File: src/rtl/sram1r1w_pl_pkg.sv
// Shared types and helpers for the sram1r1w_pl array family.
package sram_pkg;

  // Deepest supported read pipeline (core register plus one output stage).
  localparam int RD_LAT_MAX = 2;

  // Widest word the merge helper handles; callers zero-extend into it.
  localparam int W_MAX = 1024;

  typedef enum logic {
    INIT  = 1'b0,
    READY = 1'b1
  } state_e;

  // Number of write lanes in a word.
  function automatic int lanes(input int w, input int b);
    return w / b;
  endfunction

  // Bitwise merge: bits set in bit_mask come from new_w, the rest from old_w.
  function automatic logic [W_MAX-1:0] mask_merge(input logic [W_MAX-1:0] old_w,
                                                  input logic [W_MAX-1:0] new_w,
                                                  input logic [W_MAX-1:0] bit_mask);
    return (old_w & ~bit_mask) | (new_w & bit_mask);
  endfunction

endpackage

File: src/rtl/sram1r1w_pl_if.sv
// Request/response bundle for sram1r1w_pl: one read port, one masked write port, busy.
interface sram1r1w_pl_if #(
  parameter int N = 64,
  parameter int W = 32,
  parameter int B = 8
);
  localparam int AW    = $clog2(N);
  localparam int LANES = W / B;

  logic             i_ren;
  logic [AW-1:0]    i_raddr;
  logic             o_rvalid;
  logic [W-1:0]     o_rdata;
  logic             i_wen;
  logic [AW-1:0]    i_waddr;
  logic [LANES-1:0] i_wmask;
  logic [W-1:0]     i_wdata;
  logic             o_busy;

  modport master (
    output i_ren, i_raddr, i_wen, i_waddr, i_wmask, i_wdata,
    input  o_rvalid, o_rdata, o_busy
  );

  modport slave (
    input  i_ren, i_raddr, i_wen, i_waddr, i_wmask, i_wdata,
    output o_rvalid, o_rdata, o_busy
  );
endinterface

File: src/rtl/sram1r1w_core.sv
// Bare 1R1W array: per-lane masked write, registered read (latency 1).
// Each lane is its own narrow array so byte-enable RAM inference stays simple.
// Callers guarantee addresses are in range when wen/ren are high.
module sram1r1w_core
  import sram_pkg::*;
#(
  parameter int N = 64,
  parameter int W = 32,
  parameter int B = 8
) (
  input  logic                    clk,
  input  logic                    rst,
  input  logic                    wen,
  input  logic [$clog2(N)-1:0]    waddr,
  input  logic [lanes(W,B)-1:0]   wmask,
  input  logic [W-1:0]            wdata,
  input  logic                    ren,
  input  logic [$clog2(N)-1:0]    raddr,
  output logic [W-1:0]            rdata
);
  localparam int LANES = lanes(W, B);

  for (genvar gi = 0; gi < LANES; gi++) begin : g_lane
    logic [B-1:0] mem_q [N];
    logic [B-1:0] rdata_q;

    // Lane write: only when this lane's mask bit is set.
    always_ff @(posedge clk) begin
      if (wen && wmask[gi]) begin
        mem_q[waddr] <= wdata[gi*B +: B];
      end
    end

    // Lane registered read; holds its value between reads.
    always_ff @(posedge clk) begin
      if (rst) begin
        rdata_q <= '0;
      end else if (ren) begin
        rdata_q <= mem_q[raddr];
      end
    end

    assign rdata[gi*B +: B] = rdata_q;
  end

endmodule

File: src/rtl/sram1r1w_pl.sv
// 1R1W SRAM wrapper: post-reset init sweep, masked writes, RD_LAT 1/2 read pipe.
// Optional macro SRAM1R1W_PL_BYPASS_EN: same-address read/write returns the
// merged (write-first) word; without it the read sees the pre-write word.
module sram1r1w_pl
  import sram_pkg::*;
#(
  parameter int          N        = 64,
  parameter int          W        = 32,
  parameter int          B        = 8,
  parameter int          RD_LAT   = 1,
  parameter logic [W-1:0] INIT_VAL = '0
) (
  input  logic           clk,
  input  logic           rst,
  sram1r1w_pl_if.slave   bus
);
  localparam int             AW    = $clog2(N);
  localparam int             AWP   = AW + 1;
  localparam int             LANES = lanes(W, B);
  localparam logic [AW:0]    N_EXT = AWP'(N);
  localparam logic [AW-1:0]  LAST  = AW'(N - 1);

  if (W % B != 0) begin : g_err_lane
    $error("sram1r1w_pl: W must be a multiple of B");
  end
  if (RD_LAT < 1 || RD_LAT > RD_LAT_MAX) begin : g_err_lat
    $error("sram1r1w_pl: RD_LAT must be 1 or 2");
  end
  if (N < 2) begin : g_err_n
    $error("sram1r1w_pl: N must be at least 2");
  end
  if (W > W_MAX) begin : g_err_w
    $error("sram1r1w_pl: W exceeds W_MAX");
  end

  state_e        state_q, state_d;
  logic [AW-1:0] cnt_q, cnt_d;
  logic          busy;

  assign busy       = (state_q == INIT);
  assign bus.o_busy = busy;

  // Init FSM: sweep counter walks 0..N-1 after reset, then the array is READY.
  always_comb begin
    state_d = state_q;
    cnt_d   = cnt_q;
    case (state_q)
      INIT: begin
        if (cnt_q == LAST) begin
          state_d = READY;
          cnt_d   = '0;
        end else begin
          cnt_d = cnt_q + 1'b1;
        end
      end
      READY:   state_d = READY;
      default: state_d = INIT;
    endcase
  end

  // FSM state register; reset restarts the sweep from address 0.
  always_ff @(posedge clk) begin
    if (rst) begin
      state_q <= INIT;
      cnt_q   <= '0;
    end else begin
      state_q <= state_d;
      cnt_q   <= cnt_d;
    end
  end

  // Request qualification: nothing is accepted during reset or the sweep.
  logic waddr_ok, raddr_ok, wr_acc, rd_acc;
  assign waddr_ok = {1'b0, bus.i_waddr} < N_EXT;
  assign raddr_ok = {1'b0, bus.i_raddr} < N_EXT;
  assign wr_acc   = !rst && !busy && bus.i_wen && waddr_ok;
  assign rd_acc   = !rst && !busy && bus.i_ren;

  logic             core_wen;
  logic [AW-1:0]    core_waddr;
  logic [LANES-1:0] core_wmask;
  logic [W-1:0]     core_wdata;
  logic [W-1:0]     core_rdata;

  // Write mux: the sweep owns the write port until READY.
  always_comb begin
    core_wen   = 1'b0;
    core_waddr = bus.i_waddr;
    core_wmask = bus.i_wmask;
    core_wdata = bus.i_wdata;
    if (busy) begin
      core_wen   = !rst;
      core_waddr = cnt_q;
      core_wmask = '1;
      core_wdata = INIT_VAL;
    end else begin
      core_wen = wr_acc;
    end
  end

  sram1r1w_core #(
    .N (N),
    .W (W),
    .B (B)
  ) u_core (
    .clk   (clk),
    .rst   (rst),
    .wen   (core_wen),
    .waddr (core_waddr),
    .wmask (core_wmask),
    .wdata (core_wdata),
    .ren   (rd_acc && raddr_ok),
    .raddr (bus.i_raddr),
    .rdata (core_rdata)
  );

  // First stage side-band: valid every accepted read; range flag only updates
  // on accepted reads so the output word holds while idle.
  logic rvalid1_q, rvalid1_d;
  logic oor_q, oor_d;
  logic [W-1:0] rd1_data;

  // Stage-1 side-band next-state.
  always_comb begin
    rvalid1_d = rd_acc;
    oor_d     = oor_q;
    if (rd_acc) begin
      oor_d = !raddr_ok;
    end
  end

  // Stage-1 side-band registers; reset clears the valid pipe.
  always_ff @(posedge clk) begin
    if (rst) begin
      rvalid1_q <= 1'b0;
      oor_q     <= 1'b0;
    end else begin
      rvalid1_q <= rvalid1_d;
      oor_q     <= oor_d;
    end
  end

`ifdef SRAM1R1W_PL_BYPASS_EN
  logic [W-1:0] wmask_bits;
  logic         byp_q, byp_d;
  logic [W-1:0] byp_wdata_q, byp_wdata_d;
  logic [W-1:0] byp_bits_q, byp_bits_d;

  for (genvar gi = 0; gi < LANES; gi++) begin : g_mask_bits
    assign wmask_bits[gi*B +: B] = {B{bus.i_wmask[gi]}};
  end

  // Capture a colliding write so it can be merged over the old word next cycle.
  always_comb begin
    byp_d       = byp_q;
    byp_wdata_d = byp_wdata_q;
    byp_bits_d  = byp_bits_q;
    if (rd_acc) begin
      byp_d       = wr_acc && raddr_ok && (bus.i_raddr == bus.i_waddr);
      byp_wdata_d = bus.i_wdata;
      byp_bits_d  = wmask_bits;
    end
  end

  // Bypass capture registers.
  always_ff @(posedge clk) begin
    if (rst) begin
      byp_q       <= 1'b0;
      byp_wdata_q <= '0;
      byp_bits_q  <= '0;
    end else begin
      byp_q       <= byp_d;
      byp_wdata_q <= byp_wdata_d;
      byp_bits_q  <= byp_bits_d;
    end
  end

  // Stage-1 data: zero for out-of-range, merged word on collision.
  always_comb begin
    rd1_data = core_rdata;
    if (oor_q) begin
      rd1_data = '0;
    end else if (byp_q) begin
      rd1_data = W'(mask_merge(W_MAX'(core_rdata), W_MAX'(byp_wdata_q), W_MAX'(byp_bits_q)));
    end
  end
`else
  // Stage-1 data: zero for out-of-range, otherwise the pre-write array word.
  always_comb begin
    rd1_data = core_rdata;
    if (oor_q) begin
      rd1_data = '0;
    end
  end
`endif

  if (RD_LAT == 2) begin : g_lat2
    logic         rvalid2_q, rvalid2_d;
    logic [W-1:0] rdata2_q, rdata2_d;

    // Output stage next-state: load only when stage 1 holds a result.
    always_comb begin
      rvalid2_d = rvalid1_q;
      rdata2_d  = rdata2_q;
      if (rvalid1_q) begin
        rdata2_d = rd1_data;
      end
    end

    // Output stage registers.
    always_ff @(posedge clk) begin
      if (rst) begin
        rvalid2_q <= 1'b0;
        rdata2_q  <= '0;
      end else begin
        rvalid2_q <= rvalid2_d;
        rdata2_q  <= rdata2_d;
      end
    end

    assign bus.o_rvalid = rvalid2_q;
    assign bus.o_rdata  = rdata2_q;
  end else begin : g_lat1
    assign bus.o_rvalid = rvalid1_q;
    assign bus.o_rdata  = rd1_data;
  end

`ifndef SYNTHESIS
  // Flag requests the array drops: during the sweep or with out-of-range addresses.
  always_ff @(posedge clk) begin
    if (!rst) begin
      assert (!(busy && (bus.i_ren || bus.i_wen)))
        else $warning("sram1r1w_pl: request while busy ignored");
      assert (!(!busy && bus.i_wen && !waddr_ok))
        else $warning("sram1r1w_pl: out-of-range write dropped");
      assert (!(!busy && bus.i_ren && !raddr_ok))
        else $warning("sram1r1w_pl: out-of-range read returns zero");
    end
  end
`endif

endmodule

File: src/flat_wrapper.sv
// flat-port wrapper written by rule: the top's interface ports become plain ports
module sram1r1w_pl_flat import sram_pkg::*;
#(
  parameter int          N        = 64,
  parameter int          W        = 32,
  parameter int          B        = 8,
  parameter int          RD_LAT   = 1,
  parameter logic [W-1:0] INIT_VAL = '0
)
  (clk, rst, bus_i_ren, bus_i_raddr, bus_i_wen, bus_i_waddr, bus_i_wmask, bus_i_wdata, bus_o_rvalid, bus_o_rdata, bus_o_busy);
  sram1r1w_pl_if #(.N(N), .W(W), .B(B)) bus_i ();
  input  logic clk;
  input  logic rst;
  input wire logic [$bits(bus_i.i_ren)-1:0] bus_i_ren;
  input wire logic [$bits(bus_i.i_raddr)-1:0] bus_i_raddr;
  input wire logic [$bits(bus_i.i_wen)-1:0] bus_i_wen;
  input wire logic [$bits(bus_i.i_waddr)-1:0] bus_i_waddr;
  input wire logic [$bits(bus_i.i_wmask)-1:0] bus_i_wmask;
  input wire logic [$bits(bus_i.i_wdata)-1:0] bus_i_wdata;
  output wire logic [$bits(bus_i.o_rvalid)-1:0] bus_o_rvalid;
  output wire logic [$bits(bus_i.o_rdata)-1:0] bus_o_rdata;
  output wire logic [$bits(bus_i.o_busy)-1:0] bus_o_busy;
  assign bus_i.i_ren = bus_i_ren;
  assign bus_i.i_raddr = bus_i_raddr;
  assign bus_i.i_wen = bus_i_wen;
  assign bus_i.i_waddr = bus_i_waddr;
  assign bus_i.i_wmask = bus_i_wmask;
  assign bus_i.i_wdata = bus_i_wdata;
  assign bus_o_rvalid = bus_i.o_rvalid;
  assign bus_o_rdata = bus_i.o_rdata;
  assign bus_o_busy = bus_i.o_busy;
  sram1r1w_pl #(.N(N), .W(W), .B(B), .RD_LAT(RD_LAT), .INIT_VAL(INIT_VAL)) u_core (.clk(clk), .rst(rst), .bus(bus_i));
endmodule
File: config.mk
export PLATFORM = ihp-sg13g2
export DESIGN_NAME = sram1r1w_pl_flat
export DESIGN_NICKNAME = d
export VERILOG_FILES = /design/src/rtl/sram1r1w_pl_pkg.sv /design/src/rtl/sram1r1w_pl_if.sv /design/src/rtl/sram1r1w_core.sv /design/src/rtl/sram1r1w_pl.sv /design/src/flat_wrapper.sv
export SDC_FILE = /design/constraint.sdc
export NUM_CORES = 2
export LEC_CHECK = 0
export CORE_UTILIZATION = 35
export DETAILED_ROUTE_END_ITERATION = 12
export DONT_BUFFER_PORTS = 1
export GPL_ROUTABILITY_DRIVEN = 0
export PLACE_DENSITY = 0.54
export SLEW_MARGIN = 0
export SYNTH_ARGS = -nofsm -noshare
export SYNTH_HDL_FRONTEND = slang
export SYNTH_SLANG_ARGS = --single-unit
File: constraint.sdc
create_clock -name clk -period 2.86 [get_ports clk]
set_input_delay 0.143 -clock clk [delete_from_list [all_inputs] [get_ports clk]]
set_output_delay 0.143 -clock clk [all_outputs]
set_load 0.02 [all_outputs]
Word-level counts from Yosys, hierarchy flattened

Memory sizes are Yosys's and may differ from the RTL's. A register that Yosys moved wholly into a read port is not among the register bits.
Cells that the tools add are included.

Register bits: 8
RAM bits: 2,048
Logic and storage cells: 33
Memories kept: 4

Memory list:

| name                          | depth | bits a word | rd ports | clocked after Yosys merged registers in | write ports | line                | text |
|---|---|---|---|---|---|---|---|
| u_core.u_core.g_lane[0].mem_q | 64    | 8           | 1        | 1                                       | 1           | sram1r1w_core.sv:24 | `logic [B-1:0] mem_q [N];` |
| u_core.u_core.g_lane[1].mem_q | 64    | 8           | 1        | 1                                       | 1           | sram1r1w_core.sv:24 |  |
| u_core.u_core.g_lane[2].mem_q | 64    | 8           | 1        | 1                                       | 1           | sram1r1w_core.sv:24 |  |
| u_core.u_core.g_lane[3].mem_q | 64    | 8           | 1        | 1                                       | 1           | sram1r1w_core.sv:24 |  |

Add/subtract/negate cells: 1
Equal/unequal tests: 1
Multiplexer cells: 15
Bitwise logic cells: 1
Reductions and logical operators: 8

Operator list:

| operator            | count |
|---|---|
| $mux 32             | 1 |
| $mux 6              | 2 |
| $mux 1              | 10 |
| $logic_and 1x1->1   | 7 |
| $add 6x1->6 const B | 1 |
| $eq 6x6->1 const B  | 1 |
| $mux 4              | 1 |
| $pmux 1 s2          | 1 |
| $logic_not 1->1     | 1 |
| $not 1->1           | 1 |

Depth between registers and ports, before layout

Depth after elaboration: 7
Mapped depth: 13
Depth with buffers taken out: 6

Modules after synthesis

A second synthesis with hierarchy kept.

Cell total of the unflattened synthesis: 6,588
Area, all modules: 180,625.1 um^2

Modules (own cells, without submodules):

| module        | instances | cells an instance | area each (um^2) |
|---|---|---|---|
| sram1r1w_core | 1         | 6,500             | 179,458.4 |
| sram1r1w_pl   | 1         | 88                | 1,166.7 |

Worst setup path after synthesis

OpenSTA, ideal clock, no wires.

Kind: register to register
Start point: reg u_core.state_q
End point: mem u_core.u_core.g_lane[0].mem_q[22][0]
Library setup time: 0.118 ns
Data arrival time: 1.324 ns
Required time: 2.742 ns
Slack: 1.418 ns
Cell stages (with the launch flop): 12
Cell sequence: dfrbpq_1 > buf_16 > buf_16 > mux2_2 > buf_8 > nand2b_2 > buf_8 > or2_1 > buf_8 > or2_1 > buf_8 > mux2_1

Word-level cells in the longest chain between the ends: 6
Elaborated cells on any way between the ends: 9
Those cells by class: mux: 6; reduce/logical: 3

Ends and longest elaborated chain:

| item                           | line                | text |
|---|---|---|
| start: declaration             | sram1r1w_pl.sv:36   | `state_e state_q, state_d;` |
| start signal: assignment       | sram1r1w_pl.sv:67   | `state_q <= state_d;` |
| $logic_and 1x1->1 (2 in a row) | sram1r1w_pl.sv:76   | `assign wr_acc = !rst && !busy && bus.i_wen && waddr_ok;` |
| $mux 1                         | sram1r1w_pl.sv:91   | `if (busy) begin` |
| $logic_and 1x1->1              | sram1r1w_core.sv:29 | `if (wen && wmask[gi]) begin` |
| $mux 1                         | sram1r1w_core.sv:29 |  |
| $mux 1 (not written as such)   | sram1r1w_core.sv:30 | `mem_q[waddr] <= wdata[gi*B +: B];` |
| end: declaration               | sram1r1w_core.sv:24 |  |

Several ways; a longest one is shown, not always the timed one.

==> out/results.tsv <==
metric	value	unit
top cells by area, synth	dfrbpq_1, mux2_1, mux4_1	
internal power summed over all cells	59.8	mW
post-route worst hold slack	-0.0200	ns
RSZ-0062 raised after global routing	false	
vias in the first global route	63887	
clock sink count	2088	
number of tap cells inserted	0	
Netlist cell types	41	
clock period minus worst slack	2.61	ns
Hold Crit Depth	3	
sequential cell fraction of total power	56.1	%
final clock period utilization by the worst path	91.2	%
# H-tree levels	6	
number of antenna violations at the first check in global routing	10	
Avg Synthesized Cell Area	26.8	µm²
outcome	finished, violations left	
number of clock buffers inserted by TritonCTS	335	
sequential cell area fraction in the yosys report	55.2	%
GRT overflow	0	
DIE HEIGHT	763	µm
relative max-transition margin	73.0	%
max-fanout violation count	1	
GRT Resource Usage Total	9.20	%
# fillers	30651	
sum of net half-perimeters after detailed placement	314	mm
fraction of final layout cells sized beyond drive strength 1	9.05	%
total of endpoints with negative setup slack in the final report	0	
synth-to-layout area growth	13.9	%
number of instances in the synthesized netlist	6925	
most numerous cell in the Yosys netlist	dfrbpq_1	
CTS clk-pin slew, worst paths	0.03	ns
Crit path arrival time	2.92	ns
most used flip-flop cell after synthesis	dfrbpq_1	
count of state elements after synthesis	2088	
width of the die	763	µm
TritonCTS clock tree	done	
transition time at the pin with the least slew margin	0.676	ns
Cell Pwr Density	334	nW/µm²
net switching component of the power	10.7	mW
setup fix buffers added after clock tree synthesis	0	
cell taking the most area after synthesis	dfrbpq_1	
Worst setup SP type	input port	
Final nets	9416	
Die Area	582000	µm²
DRT Wirelength	428	mm
Switching Fraction	15.2	%
buffers from clock root to sink, at most	4	
number of buffer cells added on primary ports	0	
share of the synthesized area in the top cell type	55.2	%
worst min-delay path category	in -> reg	
drt first pass iters	5	
via/cell ratio	6.27	
list of most frequent post-synthesis cells	dfrbpq_1, mux2_1, mux4_1	
netlist area before placement	185000	µm²
accumulated negative setup slack	0	ns
final clock skew	0.0134	ns
initial DRC count	2840	
fraction of power consumed by combinational cells	3.0	%
worst setup margin	0.251	ns
maxcap violations	0	
number of endpoints with negative hold slack in the final report	1	
top-level port count	86	
number of rows created at floorplan	192	
Max FO, Critical Path	41	
static leakage	21200	nW
max-slew violations	0	
category of the critical setup timing path	in -> reg	
maximum vdd drop	16700	µV
average routed wire per standard cell	45.4	µm
placeable core area	528000	µm²
remaining number of nets flagged by the antenna check after routing	0	
maximum clock frequency	383	MHz
failing checks	hold timing, fanout limit	
largest net degree at the start of global routing	108	
critical path required time	3.17	ns
Root Buffer	buf_16	
worst-case setup slack after placement	-1.09	ns
first-pass GRT wire length	593	mm
routed via count	59121	
clock network fraction of total power	40.9	%
clock latency on the worst-skew pair	0.45	ns
yosys synthesis warning count	1	
worst-case reg-to-reg path depth	8	
DR DRC count	0	
initial cell density of the core	35.1	%
Crit. End Element	flip-flop	
metal layers:
| metal | global-route usage, % | part of all wire, % | vias to the layer above | wire length (µm) |
|---|---|---|---|---|
| Metal1 | - | - | 29991 | - |
| Metal2 | 20.5 | 50 | 28366 | 213000 |
| Metal3 | 16.4 | 48 | 740 | 206000 |
| Metal4 | 0.171 | 1.7 | 24 | 7400 |
| Metal5 | 0.0572 | 0.47 | - | 2020 |
layout make-up:
type	instances	area (µm²)	share of cell area, %
Antenna cell	22	120	0.0567
Timing Repair Buffer	884	7920	3.75
Multi-Input combinational cell	3958	68500	32.4
Clock inverter	1	7.26	0.00344
Tie cell	2088	15200	7.17
Inverter	9	61.7	0.0292
Clock buffer	378	17100	8.12
Sequential cell	2088	102000	48.4
worst max-delay path: stages:
cell and delay, ns:
buf_8 0.08, buf_1 0.16, buf_1 0.17, buf_4 0.20, buf_8 0.10, buf_1 0.18, buf_2 0.18, buf_1 0.18
buf_2 0.19, buf_4 0.18, buf_1 0.26, mux4_1 0.29, mux4_1 0.19, nor2b_1 0.08, a21oi_1 0.11, buf_8 0.11
o21ai_1 0.06
repair_timing:
action | 4_1_cts | 5_1_grt
hold endpoints to repair | 170 | 0
pin swaps | 0 | 0
gates cloned | 0 | 0
gates resized for setup | 10 | 11
setup endpoints to repair | 14 | 16
hold buffers | 28 | 0
sequential cells by signal (all words and copies together), names as in the netlist:
name and flops:
u_core.u_core.g_lane.mem_q 2048, u_core.state_q 1, u_core.bus.o_rvalid 1, u_core.u_core.g_lane.rdata_q 32
u_core.cnt_q 6
stage by stage:
| stage | cell area, µm² | cells | total power, mW | util (%) |
|---|---|---|---|---|
| after floorplan | 201000 | 9012 | 41.6 | - |
| after global placement | 193000 | 8999 | 42.0 | 36.7 |
| after detailed placement | 193000 | 8999 | 42.0 | 36.7 |
| after CTS | 211000 | 9405 | 70.6 | 40.0 |
| after global routing | 211000 | 9406 | 71.9 | 40.0 |
| final | 211000 | 9428 | 70.6 | 40.0 |
worst paths after layout:
check / start / endpoint / slack, ns
worst max-delay path: bus_i_raddr[2] / u_core.u_core.g_lane[1].rdata_q[7] / 0.25
worst min-delay path: bus_i_raddr[4] / u_core.u_core.g_lane[2].rdata_q[7] / -0.02
worst min register to register: u_core.u_core.g_lane[1].mem_q[29][3] / u_core.u_core.g_lane[1].mem_q[29][3] / 0.28
worst max register to register: u_core.state_q / u_core.u_core.g_lane[3].mem_q[47][3] / 0.38
logic make-up after synthesis:
logic type | synth area share [%]
mux | 29.3
flops | 55.2
simple gates | 4.77
buf+inv | 7.88
compound gates | 2.86
xor+xnor | 0.0391
other cells | 0.00391
power by group through the flow:
stage                     clock network (mW)  logic (mW)  registers, mW
final                                   28.9        2.11           39.6
after CTS                               28.9        2.10           39.6
after detailed placement                   0        2.07           39.9
after global routing                    30.0        2.29           39.6
after floorplan                            0        1.75           39.9
after global placement                     0        2.07           39.9
layout by cell type (no fill, tap or decap), types with 4 or more instances in the layout:
cell type	count
buf_2	132
nor2_1	85
a221oi_1	42
nor4_1	9
antennanp	22
or4_1	4
a21o_1	8
nand2_1	359
nor2b_1	47
nand3_1	19
o21ai_1	365
buf_8	28
buf_1	633
a22oi_1	64
inv_2	5
nor3_1	21
nand3b_1	6
buf_16	381
nor2b_2	4
and2_1	83
or2_1	32
a21oi_1	59
inv_1	4
nor3_2	9
nand4_1	14
buf_4	60
mux2_1	1885
dfrbpq_1	2088
nand2b_1	78
mux4_1	527
nand2_2	100
dlygate4sd3_1	28
nor2_2	122
tiehi	2088
No activity file was read; power rests on OpenSTA's default activity.
